### src/rtl/key_click_pkg.sv
// rtl/key_click_pkg.sv - shared types for the key click burst counter
package key_click_pkg;

  typedef enum logic {
    IDLE  = 1'b0,
    COUNT = 1'b1
  } click_state_t;

endpackage

### src/rtl/key_click_counter.sv
// rtl/key_click_counter.sv - groups debounced key presses into bursts and reports the press count
module key_click_counter
  import key_click_pkg::*;
#(
  parameter int unsigned CLK_FREQ_MHZ    = 50,
  parameter int unsigned CLICK_WINDOW_US = 300000,
  parameter int unsigned MAX_CLICKS      = 7,
  localparam int unsigned WINDOW_CLK     = CLK_FREQ_MHZ * CLICK_WINDOW_US,
  localparam int unsigned CNT_W          = $clog2(MAX_CLICKS + 1),
  localparam int unsigned TMR_W          = $clog2(WINDOW_CLK + 1)
) (
  input  logic             clk_i,
  input  logic             rst_ni,
  input  logic             key_pressed_stb_i,
  output logic [CNT_W-1:0] click_cnt_o,
  output logic             click_valid_o,
  output logic             busy_o
);

  localparam logic [TMR_W-1:0] TMR_RELOAD = TMR_W'(WINDOW_CLK - 1);
  localparam logic [CNT_W-1:0] CNT_MAX    = CNT_W'(MAX_CLICKS);
  localparam logic [CNT_W-1:0] CNT_ONE    = CNT_W'(1);
  localparam logic [TMR_W-1:0] TMR_ONE    = TMR_W'(1);

  click_state_t     state_q, state_d;
  logic [CNT_W-1:0] cnt_q, cnt_d;
  logic [TMR_W-1:0] tmr_q, tmr_d;
  logic             stb_d;
  logic             press;
  logic             emit;

  // A strobe held high over several cycles is a single press.
  assign press = key_pressed_stb_i & ~stb_d;

  always_comb begin
    state_d = state_q;
    cnt_d   = cnt_q;
    tmr_d   = tmr_q;
    emit    = 1'b0;
    case (state_q)
      IDLE: begin
        if (press) begin
          cnt_d   = CNT_ONE;
          tmr_d   = TMR_RELOAD;
          state_d = COUNT;
        end
      end
      COUNT: begin
        // A press arriving on the last window cycle extends the burst instead of closing it.
        if (press) begin
          cnt_d = (cnt_q == CNT_MAX) ? cnt_q : cnt_q + CNT_ONE;
          tmr_d = TMR_RELOAD;
        end else if (tmr_q != '0) begin
          tmr_d = tmr_q - TMR_ONE;
        end else begin
          emit    = 1'b1;
          cnt_d   = '0;
          state_d = IDLE;
        end
      end
      default: state_d = IDLE;
    endcase
  end

  always_ff @(posedge clk_i or negedge rst_ni) begin
    if (!rst_ni) begin
      state_q       <= IDLE;
      cnt_q         <= '0;
      tmr_q         <= '0;
      stb_d         <= 1'b0;
      click_cnt_o   <= '0;
      click_valid_o <= 1'b0;
      busy_o        <= 1'b0;
    end else begin
      state_q       <= state_d;
      cnt_q         <= cnt_d;
      tmr_q         <= tmr_d;
      stb_d         <= key_pressed_stb_i;
      click_valid_o <= emit;
      if (emit) begin
        click_cnt_o <= cnt_q;
      end
      // Rises one cycle after the burst opens and drops together with the emission strobe.
      busy_o        <= (state_q == COUNT) && (state_d == COUNT);
    end
  end

endmodule

### config.mk
export PLATFORM = ihp-sg13g2
export DESIGN_NAME = key_click_counter
export DESIGN_NICKNAME = d
export VERILOG_FILES = /design/src/rtl/key_click_pkg.sv /design/src/rtl/key_click_counter.sv
export SDC_FILE = /design/constraint.sdc
export NUM_CORES = 1
export LEC_CHECK = 0
export BUFFER_PORTS_ARGS = -buffer_cell sg13g2_buf_1
export CORE_UTILIZATION = 45
export CTS_CLUSTER_DIAMETER = 60
export DETAILED_ROUTE_END_ITERATION = 16
export PLACE_DENSITY = 0.7
export SLEW_MARGIN = 20
export SYNTH_ARGS = -nofsm -noshare
export SYNTH_HDL_FRONTEND = slang
export SYNTH_SLANG_ARGS = --single-unit
### constraint.sdc
create_clock -name clk_i -period 1.24 [get_ports clk_i]
set_input_delay 0.248 -clock clk_i [delete_from_list [all_inputs] [get_ports clk_i]]
set_output_delay 0.248 -clock clk_i [all_outputs]
set_load 0.1 [all_outputs]
==> results_dict.tcl, run 1 <==
set metrics [dict create \
    status "finished, final reports clean" \
    final_cell_mix "37 x buf_1, 32 x dfrbpq_1, 18 x o21ai_1" \
    pwr_density_cell_nw_per_um2 589 \
    final_core_util 0.547 \
    dieArea_um2 13700 \
    syn_avg_cell_area_um2 18.0 \
    mostFrequentLayoutCell "buf_1" \
    rsz0062_at_grt "yes" \
    grt_overflow 0 \
    place_congestion 0.447 \
    post-route-min-period_ns 1.23 \
    critPathKind "reg2reg" \
    finalSetupTns_ns 0 \
    max-vdd-ir-drop_mv 5.41 \
    syn_to_final_growth_pct 17.3 \
    cts_sinks 34 \
    initial_core_util 0.466 \
    synth_area_leader_cell "dfrbpq_1" \
    worstPathArrival_ns 1.33 \
    grt_max_degree 9 \
    clk_latency_ns 0.23 \
    rows 21 \
    grt_use_total 0.0549 \
    syn_area_um2 3020 \
    clockBufferDepth 2 \
    n_fill_cell 345 \
    clkTransAtPathRegs_ns 0.04 \
    yosys-top-cells-area "dfrbpq_1 55%, o21ai_1 5.4%, nor4_2 4.3%, a21oi_1 4.2%, nand2_1 3.6%" \
    synth_cell_types 27 \
    die_w_um 117 \
    tightest_slew_ns 0.426 \
    leakagePower_nw 203 \
    finalClockSkew_ns 0.00533 \
    multi_input_comb_area_um2 1320 \
    diodes 0 \
    cts_tree "done" \
    setup_violations 0 \
    first_global_vias 1428 \
    antenna_found_initial 0 \
    drv_fanout 0 \
    numPortBuffers 7 \
    dr.pass1.iters 4 \
    cp-start-kind "register" \
    ys_seq_area_frac 0.551 \
    initialDrtViolationCount 136 \
    dp_cells 197 \
    final_nets 222 \
    cts_root_buf "buf_4" \
    yosys_most_used_dff "dfrbpq_1" \
    via_per_inst 6.47 \
    pin_count 8 \
    cts-buffers-inserted 9 \
    fin_crit_sh 0.996 \
    postRouteAntennaNets 0 \
    cts_hold_buf 0 \
    final_hold_viol_count 0 \
    critPathRequiredTime_ns 1.34 \
    drive_above_1_share 0.166 \
    synth_cells 168 \
    end_kind "register" \
    ys_ff_latch 34 \
    fmax_mhz 810 \
    drcViolationCount 0 \
    fp.coreArea_um2 6480 \
    die_h_um 117 \
    tapCellCount 0 \
    relSlewSlack 0.830 \
    via_count 1442 \
    wl_per_cell_um 23.1 \
    max_cap_viol_count 0 \
    worstPathMaxFanout 7 \
    grt_pass1_wl_um 8320 \
    synth_nets 171 \
    hpwl_um 3770 \
    synth_top_area_frac 0.551 \
    wl_um 5150 \
    fin_cells 223 \
    min-delay-path-class "in2reg" \
    yosys_warnings 1 \
    regArea_um2 1670 \
    drv_slew 0 \
    cts_htree_levels 3 \
]
-- kinds of logic after synthesis --
group / count (synthesis) / share of synthesized area
XOR/XNOR: 2 / 0.00961
multiplexers: 4 / 0.0240
AND/OR/NAND/NOR: 82 / 0.276
flip-flops: 34 / 0.551
buffers and inverters: 10 / 0.0246
AO/OA/AOI/OAI: 36 / 0.114
-- metal layers --
| layer | GRT usage | vias up | wire [um] |
|---|---|---|---|
| Metal2 | 0.151 | 663 | 2840 |
| Metal5 | 0 | - | 13 |
| Metal3 | 0.0775 | 43 | 2080 |
| Metal1 | - | 734 | - |
| Metal4 | 0.000695 | 2 | 209 |
-- timing repair --
action	4_1_cts	5_1_grt
gates resized for setup	2	12
setup buffers	3	9
setup endpoints to repair	8	25
pin swaps	4	21
-- worst paths after layout --
check,from,end,slack (ns),cells past startpoint
setup / recovery,tmr_q[6]$_DFFE_PN0P_,tmr_q[8]$_DFFE_PN0P_,0.005,6
hold / removal,key_pressed_stb_i,stb_d$_DFF_PN0_,0.13,1
setup reg to reg,tmr_q[6]$_DFFE_PN0P_,tmr_q[8]$_DFFE_PN0P_,0.005,6
hold reg to reg,click_cnt_o[2]$_DFFE_PN0P_,click_cnt_o[2]$_DFFE_PN0P_,0.32,1
max in group asynchronous,rst_ni,tmr_q[23]$_DFFE_PN0P_,0.63,2
min in group asynchronous,rst_ni,tmr_q[0]$_DFFE_PN0P_,0.31,1
-- sequential cells by signal, indices dropped and copies added (netlist names) --
register,count
cnt_q,3
click_valid_o,1
state_q,1
stb_d,1
busy_o,1
tmr_q,24
click_cnt_o,3
-- layout make-up --
type	count	area share
Clock inverter	6	0.00922
Multi-Input combinational cell	124	0.374
Clock buffer	9	0.0369
Inverter	3	0.00461
Timing Repair Buffer	47	0.104
Sequential cell	34	0.471
-- synthesized netlist by cell type (all sizes together) (4+ instances only) --
cell / number
or2: 7
o21ai: 18
nor3: 4
or3: 4
nor2: 8
nand3: 12
nand2b: 12
dfrbpq: 34
a21oi: 14
nor4: 9
nand2: 15
buf: 7
mux2: 4
-- report_power, final --
group	total (mW)	internal, mW	switching (mW)
Sequential	1.45	1.44	0.0148
Clock	0.551	0.280	0.271
Combinational	0.0842	0.0285	0.0557
-- metrics by stage --
stage	power [mW]	hold slack, ns	setup WS (ns)	instance area (um^2)
global placement	1.54	0.305	0.0200	3240
finish	2.09	0.128	0.00515	3540
global route	2.16	0.112	-0.126	3540
detailed placement	1.55	0.306	-0.0413	3240
CTS	2.09	0.123	0.0104	3430
floorplan	1.51	0.280	0.0496	3020
-- worst max-delay path, stage by stage (launching register included) --
cell and delay (ns):
dfrbpq_2 0.20, nor4_2 0.22, nand4_1 0.18, o21ai_1 0.19, buf_2 0.16, or2_1 0.09
nand3_1 0.07
(Power assumes the default switching activity.)
==> run 2, diff against run 1 <==
--- a/config.mk
+++ b/config.mk
@@ -5,11 +5,12 @@
 export SDC_FILE = /design/constraint.sdc
 export NUM_CORES = 1
 export LEC_CHECK = 0
+export ABC_AREA = 1
 export BUFFER_PORTS_ARGS = -buffer_cell sg13g2_buf_1
 export CORE_UTILIZATION = 45
 export CTS_CLUSTER_DIAMETER = 60
 export DETAILED_ROUTE_END_ITERATION = 16
-export PLACE_DENSITY = 0.7
+export PLACE_DENSITY = 0.69
 export SLEW_MARGIN = 20
 export SYNTH_ARGS = -nofsm -noshare
 export SYNTH_HDL_FRONTEND = slang
==> results_dict.tcl, run 2 <==
set metrics [dict create \
    status "finished, final reports clean" \
    rows 22 \
    crit_family "simple AND/OR/NAND/NOR gates" \
    initialDrtViolationCount 66 \
    pwr_density_cell_nw_per_um2 540 \
    crit_chain "inv_2 > nand2b_1 > buf_2 > nor2_2 > nand2_2 > nor2b_2 > nand3_1 > nand2_2 > nand2_2 > buf_2 > nand2_1 > nand2_1" \
    clkTransAtPathRegs_ns 0.04 \
    dr.pass1.iters 4 \
    reg_top3 "tmr_q: 24 flops, click_cnt_o: 3 flops, cnt_q: 3 flops" \
    die_h_um 123 \
    reg2reg_slack_ns 0.04 \
    relSlewSlack 0.832 \
    numPortBuffers 7 \
    hpwl_um 4140 \
    regMostFlops "tmr_q" \
    drcViolationCount 0 \
    synth_area_leader_cell "dfrbpq_1" \
    routed-wl-metal3_um 2480 \
    grt_pass1_wl_um 9600 \
    fp.coreArea_um2 7260 \
    tightest_slew_ns 0.422 \
    slowest_delay_ns 0.19 \
    end_kind "register" \
    antenna_found_initial 0 \
    synth.most_common_cell "nand2_1" \
    mostFrequentLayoutCell "nand2_1" \
    first_global_vias 1721 \
    worstPathMaxFanout 6 \
    drv_fanout 0 \
    fin_crit_sh 0.969 \
    critPathKind "reg2reg" \
    drive_above_1_share 0.173 \
    via_count 1730 \
    pin_count 8 \
    cts_sinks 34 \
    grt_max_degree 9 \
    cts_root_buf "buf_4" \
    max-vdd-ir-drop_mv 5.78 \
    initial_core_util 0.477 \
    wl_per_cell_um 18.6 \
    cpMaxStageDelayCell "dfrbpq_2" \
    dieArea_um2 15100 \
    critPathRequiredTime_ns 1.35 \
    cp-start-kind "register" \
    wl_metal2_um 3230 \
    cts_tree "done" \
    synth_top_area_frac 0.481 \
    yosys_warnings 1 \
    syn_avg_cell_area_um2 13.6 \
    drv_slew 0 \
    largest_reg_flops 24 \
    syn_to_final_growth_pct 17.5 \
    setup_violations 0 \
    min-delay-path-class "in2reg" \
    max_cap_viol_count 0 \
    leakagePower_nw 216 \
    finalSetupTns_ns 0 \
    yosys_most_used_dff "dfrbpq_1" \
    postRouteAntennaNets 0 \
    grt_use_total 0.0558 \
    synth_common_cells "87 x nand2_1, 34 x dfrbpq_1, 32 x nand3_1" \
    routed.top_layer "Metal4" \
    crit_buf_inv 3 \
    grt_overflow 0 \
    yosys-top-cells-area "dfrbpq_1 48%, nand2_1 18%, nand3_1 8.4%, nor2_1 4.6%, inv_1 3.1%" \
    synth_nets 258 \
    fin_cells 313 \
    final_nets 312 \
    cts-buffers-inserted 9 \
    clockBufferDepth 2 \
    ys_seq_area_frac 0.481 \
    n_fill_cell 421 \
    synth_cells 255 \
    syn_area_um2 3470 \
    wl_metal4_um 109 \
    final_hold_viol_count 0 \
    die_w_um 123 \
    crit_top_cell "nand2_2" \
    cts_htree_levels 3 \
    synth_cell_types 19 \
    final_cell_mix "83 x nand2_1, 37 x buf_1, 32 x nand3_1" \
    dp_cells 284 \
    wl_um 5820 \
    clk_latency_ns 0.23 \
    post-route-min-period_ns 1.20 \
    ys_ff_latch 34 \
    fmax_mhz 832 \
    diodes 0 \
    place_congestion 0.436 \
    finalClockSkew_ns 0.00423 \
    via_per_inst 5.53 \
    rsz0062_at_grt "yes" \
    worstPathArrival_ns 1.31 \
    tapCellCount 0 \
]
-- run 2: changes by cell type in the layout (fill, tap and decap cells not counted), moves of 5 or more --
cell,delta
nor4_2,-7
or2_1,-7
o21ai_1,-11
nand2_1,+71
nor2_1,+10
nand3_1,+20
nor2b_2,+5
buf_8,+5
inv_1,+14
nand2_2,+7
nor2_2,+10
-- run 2: worst reg2reg max path, delay by kind of cell, from the launching register on --
kind,cells,stage delay (ns)
buf+inv,3,0.25
flops,1,0.19
simple gates,9,0.65
-- run 2: kinds of logic (layout without fill, tap and decap cells) --
| family | Yosys count | after routing | synth area share |
|---|---|---|---|
| buffers and inverters | 26 | 84 | 0.0534 |
| AO/OA/AOI/OAI | 16 | 16 | 0.0419 |
| XOR/XNOR | 1 | 1 | 0.00419 |
| flip-flops | 34 | 34 | 0.481 |
| AND/OR/NAND/NOR | 178 | 178 | 0.420 |
-- run 2: path summary, 6_finish.rpt --
check                      cells after the start                  start                    end
max in group asynchronous                      3                 rst_ni  tmr_q[17]$_DFFE_PN0P_
setup reg to reg                              12   tmr_q[8]$_DFFE_PN0P_   tmr_q[1]$_DFFE_PN0P_
hold / removal                                 1      key_pressed_stb_i        stb_d$_DFF_PN0_
hold reg to reg                                2  tmr_q[23]$_DFFE_PN0P_  tmr_q[23]$_DFFE_PN0P_
min in group asynchronous                      1                 rst_ni   tmr_q[4]$_DFFE_PN0P_
setup / recovery                              12   tmr_q[8]$_DFFE_PN0P_   tmr_q[1]$_DFFE_PN0P_
-- run 2: per-layer routing --
metal,GRT usage,vias to the layer above
Metal5,0,-
Metal4,0,0
Metal3,0.0880,21
Metal2,0.142,758
Metal1,-,951
-- run 2: stage by stage --
| stage | instance area [um^2] | setup slack [ns] | util | power [mW] | hold slack, ns |
|---|---|---|---|---|---|
| finish | 4070 | 0.0381 | 0.560 | 2.20 | 0.113 |
| global route | 4070 | -0.0732 | 0.560 | 2.29 | 0.0777 |
| CTS | 3910 | 0.0274 | 0.538 | 2.21 | 0.0983 |
| detailed placement | 3730 | 0.00236 | 0.513 | 1.66 | 0.282 |
| global placement | 3730 | 0.0204 | 0.513 | 1.66 | 0.279 |
| floorplan | 3470 | 0.126 | - | 1.61 | 0.266 |
-- run 2: cell type report --
cell class | count | area (um^2) | area share
multi-input combinational | 195 | 1660 | 0.408
sequential | 34 | 1670 | 0.410
clock inverter | 6 | 32.7 | 0.00802
clock buffer | 9 | 131 | 0.0321
inverter | 20 | 114 | 0.0281
timing repair buffer | 49 | 461 | 0.113
-- run 2: what timing repair did --
action | 4_1_cts | 5_1_grt
pin swaps | 1 | 8
endpoints found under the hold margin | 0 | 0
gates resized for setup | 1 | 19
hold buffers | 0 | 0
setup buffers | 2 | 12
setup endpoints to repair | 3 | 31
-- run 2: power breakdown --
part	internal (mW)	switching (mW)	total, mW
combinational	0.0531	0.0834	0.136
sequential	1.49	0.0282	1.51
clock	0.280	0.267	0.547
==> run 3, diff against run 2 <==
--- a/config.mk
+++ b/config.mk
@@ -5,12 +5,12 @@
 export SDC_FILE = /design/constraint.sdc
 export NUM_CORES = 1
 export LEC_CHECK = 0
-export ABC_AREA = 1
 export BUFFER_PORTS_ARGS = -buffer_cell sg13g2_buf_1
+export CORE_MARGIN = 25
 export CORE_UTILIZATION = 45
 export CTS_CLUSTER_DIAMETER = 60
 export DETAILED_ROUTE_END_ITERATION = 16
-export PLACE_DENSITY = 0.69
+export PLACE_DENSITY = 0.71
 export SLEW_MARGIN = 20
 export SYNTH_ARGS = -nofsm -noshare
 export SYNTH_HDL_FRONTEND = slang
==> results_dict.tcl, run 3 (synthesized netlist as in run 1, its figures left out) <==
set metrics [dict create \
    power_frac_seq 0.696 \
    post-route-min-period_ns 1.34 \
    grt_use_total 0.0452 \
    wl_metal2_um 2910 \
    fmax_mhz 748 \
    hpwl_um 3880 \
    critPathKind "reg2reg" \
    worstPathMaxFanout 4 \
    cts_sinks 34 \
    numPortBuffers 7 \
    regArea_um2 1670 \
    status "finished, violations left" \
    die_h_um 132 \
    wl_per_cell_um 24.3 \
    crit_family "simple AND/OR/NAND/NOR gates" \
    reg_top3 "tmr_q: 24 flops, click_cnt_o: 3 flops, cnt_q: 3 flops" \
    drcViolationCount 0 \
    max-vdd-ir-drop_mv 2.91 \
    worst_slack_ns -0.0962 \
    netSwitchingFraction 0.163 \
    initialDrtViolationCount 110 \
    dieArea_um2 17400 \
    via_count 1543 \
    drive_above_1_share 0.206 \
    diodes 0 \
    slowest_delay_ns 0.23 \
    worstPathArrival_ns 1.44 \
    clk_latency_ns 0.22 \
    cpMaxStageDelayCell "nor4_2" \
    die_w_um 132 \
    clkTransAtPathRegs_ns 0.04 \
    antenna_found_initial 0 \
    clockBufferDepth 2 \
    crit_chain "nor4_2 > nand4_1 > o21ai_1 > buf_1 > or3_1 > mux2_1" \
    place_congestion 0.488 \
    routed.top_layer "Metal5" \
    relSlewSlack 0.830 \
    fp.coreArea_um2 6440 \
    p_int_mw 1.75 \
    power_frac_clock 0.263 \
    regMostFlops "tmr_q" \
    grt_pass1_wl_um 8690 \
    first_global_vias 1409 \
    cp-start-kind "register" \
    combPwrFrac 0.041 \
    pwr_density_cell_nw_per_um2 569 \
    fin_crit_sh 1.08 \
    leakagePower_nw 194 \
    finalClockSkew_ns 0.00632 \
    final_cell_mix "40 x buf_1, 31 x dfrbpq_1, 18 x o21ai_1" \
    routed-wl-metal3_um 2280 \
    via_per_inst 6.62 \
    cts_htree_levels 3 \
    setup_violations 19 \
    power.switching_mw 0.341 \
    mostFrequentLayoutCell "buf_1" \
    n_fill_cell 338 \
    min-delay-path-class "in2reg" \
    drv_slew 0 \
    syn_to_final_growth_pct 21.4 \
    power_mw 2.09 \
    grt_overflow 0 \
    cts-buffers-inserted 9 \
    cts_tree "done" \
    tightest_slew_ns 0.425 \
    drv_fanout 0 \
    failed_checks "setup timing" \
    reg2reg_slack_ns -0.1 \
    cts_hold_buf 0 \
    cts_root_buf "buf_4" \
    final_hold_viol_count 0 \
    max_cap_viol_count 0 \
    rsz0062_at_grt "yes" \
    postRouteAntennaNets 0 \
    crit_buf_inv 1 \
    critPathRequiredTime_ns 1.34 \
    tapCellCount 0 \
    end_kind "register" \
    pin_count 8 \
    grt_max_degree 9 \
    wl_um 5670 \
    wl_metal4_um 446 \
    final_nets 232 \
    rows 21 \
    final_core_util 0.569 \
    multi_input_comb_area_um2 1350 \
    initial_core_util 0.469 \
    dr.pass1.iters 4 \
    largest_reg_flops 24 \
]
-- run 3: cell types whose count changed in the layout (fill, tap and decap cells not counted), moves of 5 or more --
cell / previous run / this run
inv_1: 23 / 9
nor4_2: 0 / 8
buf_2: 5 / 14
or2_1: 0 / 7
nand3_1: 32 / 12
nor2_2: 11 / 1
o21ai_1: 7 / 18
nor2_1: 17 / 7
nand2_2: 10 / 3
nand2_1: 83 / 12
nor2b_2: 5 / 0
-- run 3: routing by layer --
layer   vias up  global-route usage
Metal5        -                   0
Metal1      755                   -
Metal4        2             0.00184
Metal3       77              0.0653
Metal2      709               0.120
-- run 3: per-stage QoR --
| step | TNS [ns] | std cells | hold WS (ns) | instance area (um^2) | setup WS [ns] |
|---|---|---|---|---|---|
| finish | -0.517 | 233 | 0.130 | 3670 | -0.0962 |
| global route | -2.62 | 233 | 0.104 | 3670 | -0.162 |
| CTS | 0 | 220 | 0.116 | 3490 | 0.000483 |
| detailed placement | -0.591 | 199 | 0.311 | 3260 | -0.0613 |
| global placement | -0.0489 | 199 | 0.296 | 3260 | -0.0194 |
| floorplan | 0 | 168 | 0.280 | 3020 | 0.0496 |
-- run 3: repair_timing --
action,4_1_cts,5_1_grt
setup buffers,6,14
pin swaps,10,30
hold endpoints to repair,0,0
endpoints found under the setup margin,22,28
resized for setup,7,15
-- run 3: path summary, 6_finish.rpt --
check,startpoint,endpoint,depth (start not counted)
worst max-delay path,tmr_q[5]$_DFFE_PN0P_,tmr_q[10]$_DFFE_PN0P_,6
worst min-delay path,key_pressed_stb_i,stb_d$_DFF_PN0_,1
worst max register to register,tmr_q[5]$_DFFE_PN0P_,tmr_q[10]$_DFFE_PN0P_,6
worst min register to register,click_cnt_o[0]$_DFFE_PN0P_,click_cnt_o[0]$_DFFE_PN0P_,1
max in group asynchronous,rst_ni,stb_d$_DFF_PN0_,3
min in group asynchronous,rst_ni,tmr_q[22]$_DFFE_PN0P_,1
-- run 3: worst reg2reg max path, delay by kind of cell, from the launching register on --
family	cells	stage delay, ns
multiplexers	1	0.16
AO/OA/AOI/OAI	1	0.20
buffers and inverters	1	0.12
flip-flops	1	0.19
AND/OR/NAND/NOR	3	0.54
-- run 3: final cells by class --
type | count | area share
sequential | 34 | 0.456
inverter | 3 | 0.00445
clock inverter | 6 | 0.00891
clock buffer | 9 | 0.0356
timing repair buffer | 57 | 0.128
multi-input combinational | 124 | 0.367
-- run 3: power groups by stage --
stage / Clock, mW / Combinational (mW) / Sequential (mW)
floorplan: 0 / 0.0356 / 1.47
global placement: 0 / 0.0798 / 1.47
detailed placement: 0 / 0.0825 / 1.47
CTS: 0.562 / 0.0848 / 1.45
global route: 0.615 / 0.0989 / 1.45
finish: 0.549 / 0.0854 / 1.45
